===== config.mk =====
export PLATFORM = ihp-sg13g2
export DESIGN_NAME = pipe_stall_ctrl_flat
export DESIGN_NICKNAME = d
export VERILOG_FILES = /design/src/rtl/pipe_ctrl_pkg.sv /design/src/rtl/pipe_stall_ctrl_if.sv /design/src/rtl/md_busy_timer.sv /design/src/rtl/pipe_stall_ctrl.sv /design/src/flat_wrapper.sv
export SDC_FILE = /design/constraint.sdc
export NUM_CORES = 1
export LEC_CHECK = 0
export CORE_AREA = 30 30 93 96
export CTS_CLUSTER_SIZE = 8
export DETAILED_ROUTE_END_ITERATION = 7
export DIE_AREA = 0 0 123 126
export DONT_BUFFER_PORTS = 1
export GPL_TIMING_DRIVEN = 0
export PLACE_DENSITY = 0.38
export SYNTH_ARGS = -nofsm -noshare
export SYNTH_HDL_FRONTEND = slang
export SYNTH_SLANG_ARGS = --single-unit
export TNS_END_PERCENT = 20

===== constraint.sdc =====
create_clock -name clk -period 1.2 [get_ports clk]
set_input_delay 0.24 -clock clk [delete_from_list [all_inputs] [get_ports clk]]
set_output_delay 0.24 -clock clk [all_outputs]
set_load 0.01 [all_outputs]

===== src/rtl/pipe_ctrl_pkg.sv =====
// pipe_ctrl_pkg: shared types and constants for the pipeline stall/flush sequencer.
package pipe_ctrl_pkg;
    typedef enum logic {RUN, MD_WAIT} md_state_e;
    localparam int unsigned MULT_CYCLES_DEF = 5;
    localparam int unsigned DIV_CYCLES_DEF  = 10;
    localparam logic [31:0] EXC_VECTOR      = 32'h0000_4180;
endpackage


===== src/rtl/pipe_stall_ctrl_if.sv =====
// pipe_stall_ctrl_if: hazard/MDU/exception inputs and pipeline enable/flush outputs.
interface pipe_stall_ctrl_if;
    logic        hazard_D;
    logic        md_use_D;
    logic        md_start_E;
    logic        md_div_E;
    logic        exc_req_M;
    logic        eret_M;
    logic        pc_en;
    logic        fd_en;
    logic        fd_flush;
    logic        de_flush;
    logic        em_flush;
    logic        mw_flush;
    logic        pc_sel_exc;
    logic        pc_sel_epc;
    logic        md_start_ok;
    logic        md_busy;
    logic [31:0] stall_cycles;
    modport master (
        output hazard_D, md_use_D, md_start_E, md_div_E, exc_req_M, eret_M,
        input  pc_en, fd_en, fd_flush, de_flush, em_flush, mw_flush,
               pc_sel_exc, pc_sel_epc, md_start_ok, md_busy, stall_cycles
    );
    modport slave (
        input  hazard_D, md_use_D, md_start_E, md_div_E, exc_req_M, eret_M,
        output pc_en, fd_en, fd_flush, de_flush, em_flush, mw_flush,
               pc_sel_exc, pc_sel_epc, md_start_ok, md_busy, stall_cycles
    );
endinterface


===== src/rtl/md_busy_timer.sv =====
// md_busy_timer: RUN/MD_WAIT sequencer with a down-counter tracking MDU latency.
module md_busy_timer
    import pipe_ctrl_pkg::*;
#(
    parameter int unsigned MULT_CYCLES = MULT_CYCLES_DEF,
    parameter int unsigned DIV_CYCLES  = DIV_CYCLES_DEF
) (
    input  logic clk,
    input  logic reset,
    input  logic start_i,
    input  logic is_div_i,
    output logic busy_o
);
    localparam logic [4:0] MC = 5'(MULT_CYCLES);
    localparam logic [4:0] DC = 5'(DIV_CYCLES);
    md_state_e  state_q, state_d;
    logic [4:0] md_cnt_q, md_cnt_d;
    always_ff @(posedge clk) begin
        if (reset) begin
            state_q  <= RUN;
            md_cnt_q <= '0;
        end else begin
            state_q  <= state_d;
            md_cnt_q <= md_cnt_d;
        end
    end
    // A start always wins, so a start on the expiring cycle reloads with no gap.
    always_comb begin
        state_d  = state_q;
        md_cnt_d = md_cnt_q;
        if (start_i) begin
            state_d  = MD_WAIT;
            md_cnt_d = is_div_i ? DC : MC;
        end else if (state_q == MD_WAIT) begin
            md_cnt_d = md_cnt_q - 5'd1;
            state_d  = (md_cnt_q == 5'd1) ? RUN : MD_WAIT;
        end
    end
    assign busy_o = (state_q == MD_WAIT);
endmodule


===== src/rtl/pipe_stall_ctrl.sv =====
// pipe_stall_ctrl: PC/F2D enables and register flushes from hazards, MDU busy and exceptions.
// Optional stall-cycle counter enabled by PIPE_STALL_CNT_EN.
module pipe_stall_ctrl
    import pipe_ctrl_pkg::*;
#(
    parameter int unsigned MULT_CYCLES = MULT_CYCLES_DEF,
    parameter int unsigned DIV_CYCLES  = DIV_CYCLES_DEF
) (
    input logic              clk,
    input logic              reset,
    pipe_stall_ctrl_if.slave bus
);
    logic md_start_ok, md_busy, stall, redirect, pc_en;
    assign md_start_ok = bus.md_start_E & ~bus.exc_req_M & ~bus.eret_M;
    md_busy_timer #(
        .MULT_CYCLES(MULT_CYCLES),
        .DIV_CYCLES (DIV_CYCLES)
    ) u_timer (
        .clk     (clk),
        .reset   (reset),
        .start_i (md_start_ok),
        .is_div_i(bus.md_div_E),
        .busy_o  (md_busy)
    );
    assign stall    = bus.hazard_D | (bus.md_use_D & (md_busy | bus.md_start_E));
    // Exception and eret both override any stall; the M instruction itself still retires.
    assign redirect = bus.exc_req_M | bus.eret_M;
    assign pc_en    = redirect | ~stall;
    assign bus.pc_en       = pc_en;
    assign bus.fd_en       = pc_en;
    assign bus.fd_flush    = redirect;
    assign bus.de_flush    = redirect | stall;
    assign bus.em_flush    = redirect;
    assign bus.mw_flush    = 1'b0;
    assign bus.pc_sel_exc  = bus.exc_req_M;
    assign bus.pc_sel_epc  = ~bus.exc_req_M & bus.eret_M;
    assign bus.md_start_ok = md_start_ok;
    assign bus.md_busy     = md_busy;
`ifdef PIPE_STALL_CNT_EN
    logic [31:0] stall_cnt_q, stall_cnt_d;
    assign stall_cnt_d = pc_en ? stall_cnt_q : stall_cnt_q + 32'd1;
    always_ff @(posedge clk) begin
        if (reset) stall_cnt_q <= '0;
        else       stall_cnt_q <= stall_cnt_d;
    end
    assign bus.stall_cycles = stall_cnt_q;
`else
    assign bus.stall_cycles = '0;
`endif
endmodule


===== src/flat_wrapper.sv =====
// flat-port wrapper written by rule: the top's interface ports become plain ports
module pipe_stall_ctrl_flat import pipe_ctrl_pkg::*;
#(
    parameter int unsigned MULT_CYCLES = MULT_CYCLES_DEF,
    parameter int unsigned DIV_CYCLES  = DIV_CYCLES_DEF
)
  (clk, reset, bus_hazard_D, bus_md_use_D, bus_md_start_E, bus_md_div_E, bus_exc_req_M, bus_eret_M, bus_pc_en, bus_fd_en, bus_fd_flush, bus_de_flush, bus_em_flush, bus_mw_flush, bus_pc_sel_exc, bus_pc_sel_epc, bus_md_start_ok, bus_md_busy, bus_stall_cycles);
  pipe_stall_ctrl_if bus_i ();
  input logic clk;
  input logic reset;
  input wire logic [$bits(bus_i.hazard_D)-1:0] bus_hazard_D;
  input wire logic [$bits(bus_i.md_use_D)-1:0] bus_md_use_D;
  input wire logic [$bits(bus_i.md_start_E)-1:0] bus_md_start_E;
  input wire logic [$bits(bus_i.md_div_E)-1:0] bus_md_div_E;
  input wire logic [$bits(bus_i.exc_req_M)-1:0] bus_exc_req_M;
  input wire logic [$bits(bus_i.eret_M)-1:0] bus_eret_M;
  output wire logic [$bits(bus_i.pc_en)-1:0] bus_pc_en;
  output wire logic [$bits(bus_i.fd_en)-1:0] bus_fd_en;
  output wire logic [$bits(bus_i.fd_flush)-1:0] bus_fd_flush;
  output wire logic [$bits(bus_i.de_flush)-1:0] bus_de_flush;
  output wire logic [$bits(bus_i.em_flush)-1:0] bus_em_flush;
  output wire logic [$bits(bus_i.mw_flush)-1:0] bus_mw_flush;
  output wire logic [$bits(bus_i.pc_sel_exc)-1:0] bus_pc_sel_exc;
  output wire logic [$bits(bus_i.pc_sel_epc)-1:0] bus_pc_sel_epc;
  output wire logic [$bits(bus_i.md_start_ok)-1:0] bus_md_start_ok;
  output wire logic [$bits(bus_i.md_busy)-1:0] bus_md_busy;
  output wire logic [$bits(bus_i.stall_cycles)-1:0] bus_stall_cycles;
  assign bus_i.hazard_D = bus_hazard_D;
  assign bus_i.md_use_D = bus_md_use_D;
  assign bus_i.md_start_E = bus_md_start_E;
  assign bus_i.md_div_E = bus_md_div_E;
  assign bus_i.exc_req_M = bus_exc_req_M;
  assign bus_i.eret_M = bus_eret_M;
  assign bus_pc_en = bus_i.pc_en;
  assign bus_fd_en = bus_i.fd_en;
  assign bus_fd_flush = bus_i.fd_flush;
  assign bus_de_flush = bus_i.de_flush;
  assign bus_em_flush = bus_i.em_flush;
  assign bus_mw_flush = bus_i.mw_flush;
  assign bus_pc_sel_exc = bus_i.pc_sel_exc;
  assign bus_pc_sel_epc = bus_i.pc_sel_epc;
  assign bus_md_start_ok = bus_i.md_start_ok;
  assign bus_md_busy = bus_i.md_busy;
  assign bus_stall_cycles = bus_i.stall_cycles;
  pipe_stall_ctrl #(.MULT_CYCLES(MULT_CYCLES), .DIV_CYCLES(DIV_CYCLES)) u_core (.clk(clk), .reset(reset), .bus(bus_i));
endmodule

==> results.json <==
{
  "status": "complete, no violations",
  "crit_top_cell": "o21ai_1",
  "slowest_stage": "dfrbpq_2",
  "drv_fanout": 0,
  "tapCellCount": 0,
  "cp_top_family": "compound AO/OA/AOI/OAI gates",
  "fin_crit_ns": 1.140,
  "antenna_found_initial": 0,
  "synthToLayoutAreaGrowth_pct": 34.56,
  "yosysWarnings": 1,
  "drt_pass1_iterations": 4,
  "synth_most_common_cell": "buf_1",
  "crit_path_max_fanout": 5,
  "fill_cells": 282,
  "finalHoldWorstSlack_ns": 0.1443,
  "synth_top_area_cell": "dfrbpq_1",
  "peakVddDrop_uv": 1572,
  "path_buf_inv": 2,
  "insertedDiodeCount": 0,
  "wl_metal3_um": 1392,
  "grt_overflow": 0,
  "worstHoldPathType": "in -> reg",
  "dpl_cell_area_mm2": 0.001156,
  "vias_per_cell": 3.478,
  "cts_max_level": 1,
  "grt_pass1_wl_um": 3369,
  "drtIter0Drc": 25,
  "dieArea_mm2": 0.01550,
  "vias": 400,
  "wl_per_cell_um": 22.73,
  "setup_viol": 0,
  "io_buffer_count": 0,
  "fmax_mhz": 876.9,
  "die-width_um": 123,
  "worst_slew_pin_slew_ns": 0.2182,
  "synth_area_um2": 887.2,
  "cts.clk_slew.worst_paths_ns": 0.04,
  "synth_common_cells": "36 x buf_1, 6 x dfrbpq_1, 5 x a21oi_1",
  "crit_chain": "o21ai_1, inv_1, o21ai_1, buf_2",
  "slew_viol_final": 0,
  "worstSetupPathType": "reg -> out",
  "stdcell_count": 115,
  "fp-row-count": 17,
  "cp-end-kind": "primary output",
  "p_leak_uw": 0.1779,
  "slowest_delay_ns": 0.23,
  "top_layer": "Metal3",
  "ys_top_cells_by_area": "dfrbpq_1 33%, buf_1 29%, a21oi_1 5.1%",
  "seq_area_frac_synth_pct": 33.13,
  "synth_cells": 74,
  "ant_nets": 0,
  "grt_max_degree": 7,
  "synth_seq_cells": 6,
  "wl_metal2_um": 1222,
  "ioPinCount": 50,
  "relSlewSlack_pct": 91.30,
  "gp_congestion": 0.5631,
  "track_usage_pct": 2.249,
  "drive_gt1_share_pct": 9.565,
  "postLayoutCellArea_mm2": 0.001194,
  "cts_tree": "built",
  "arrival_ns": 0.90,
  "synth_top_area_share_pct": 33.13,
  "numCtsBuffers": 3,
  "ys_types": 19,
  "synth-main-ff-cell": "dfrbpq_1",
  "dpl.cell_count": 111,
  "fin_crit_sh_pct": 95.03,
  "worstSkewPairLatency_ns": 0.14,
  "root_buffer": "buf_2",
  "core_mm2": 0.004010,
  "syn_area_per_cell_um2": 11.99,
  "powerDensity_mw_per_mm2": 416.2,
  "start_util_pct": 22.13,
  "skew_ns": 0.003684,
  "start_kind": "flop",
  "final_hold_viol_count": 0,
  "wl_um": 2614,
  "drc": 0,
  "cts.sink_count": 6,
  "cp.required_ns": 0.96,
  "cts_buffer_depth": 2,
  "die_y_um": 126,
  "grt_pass1_vias": 389,
  "metal4_length_um": 0,
  "cap_violations": 0,
  "dp_hpwl_um": 2416,
  "finalNetCount": 125
}
-- per-layer routing --
metal,up-vias,global-route usage [%]
Metal1,244,-
Metal5,-,0
Metal3,0,4.232
Metal4,0,0
Metal2,156,4.810
-- power by group --
group / switching [uW] / internal, uW
registers: 10.1 / 290
logic: 59.2 / 41.6
clock network: 46.5 / 49.1
total: 116 / 381
-- path summary, 6_finish.rpt --
path                                                           endpoint                                     from  slack [ns]  depth (start not counted)
worst max-delay path                                          bus_pc_en         u_core.u_timer.busy_o$_SDFF_PP0_        0.06                          4
worst min-delay path                   u_core.u_timer.busy_o$_SDFF_PP0_                                    reset        0.14                          1
worst max register to register  u_core.u_timer.md_cnt_q[4]$_SDFFE_PP0P_  u_core.u_timer.md_cnt_q[1]$_SDFFE_PP0P_        0.39                          4
worst min register to register  u_core.u_timer.md_cnt_q[4]$_SDFFE_PP0P_  u_core.u_timer.md_cnt_q[4]$_SDFFE_PP0P_        0.34                          2
-- timing repair --
item                                    CTS  global route
hold buffers                              0             0
endpoints found under the setup margin    0             1
setup buffers                             0             1
gates resized for setup                   0             2
-- metrics by stage --
step	total power (uW)	setup TNS, ns	setup slack (ns)	util (%)
floorplan	383.9	0	0.3068	-
global placement	393.5	0	0.1793	28.82
detailed placement	394.8	0	0.1716	28.82
CTS	491.0	0	0.0008481	29.50
global route	523.2	-0.003473	-0.003473	29.77
finish	496.9	0	0.05968	29.77
-- layout make-up --
cell class,instances,area [um^2],area share [%]
flip-flops and latches,6,295.7,24.77
multi-input cells,26,290.3,24.32
tie cells,39,283.0,23.71
plain buffers,36,263.1,22.04
clock buffers,3,27.22,2.280
inverters,4,27.22,2.280
repair buffers,1,7.258,0.6079
-- sequential cells by signal, indices dropped and copies added, names as in the netlist --
name	cells
u_core.u_timer.busy_o	1
u_core.u_timer.md_cnt_q	5
-- layout by cell type, fill, tap and decap left out, types with 2 or more instances in the layout --
master    count
o21ai_1       4
nor3_2        2
dfrbpq_1      5
inv_1         3
xnor2_1       3
tiehi         6
buf_2         4
nand3b_1      2
a21oi_1       5
tielo        33
buf_1        36
nor2b_1       3
-- cells by family (layout without fill, tap and decap cells) --
| kind of cell | count (synthesis) | count (layout) | synth area share (%) |
|---|---|---|---|
| AOI/OAI and AO/OA | 10 | 10 | 10.63 |
| and+or+nand+nor | 12 | 12 | 15.54 |
| DFF | 6 | 6 | 33.13 |
| other | 2 | 39 | 1.636 |
| buffers and inverters | 40 | 44 | 32.52 |
| xor gates and xnor gates | 4 | 4 | 6.544 |
No activity file was read; power rests on OpenSTA's default activity.
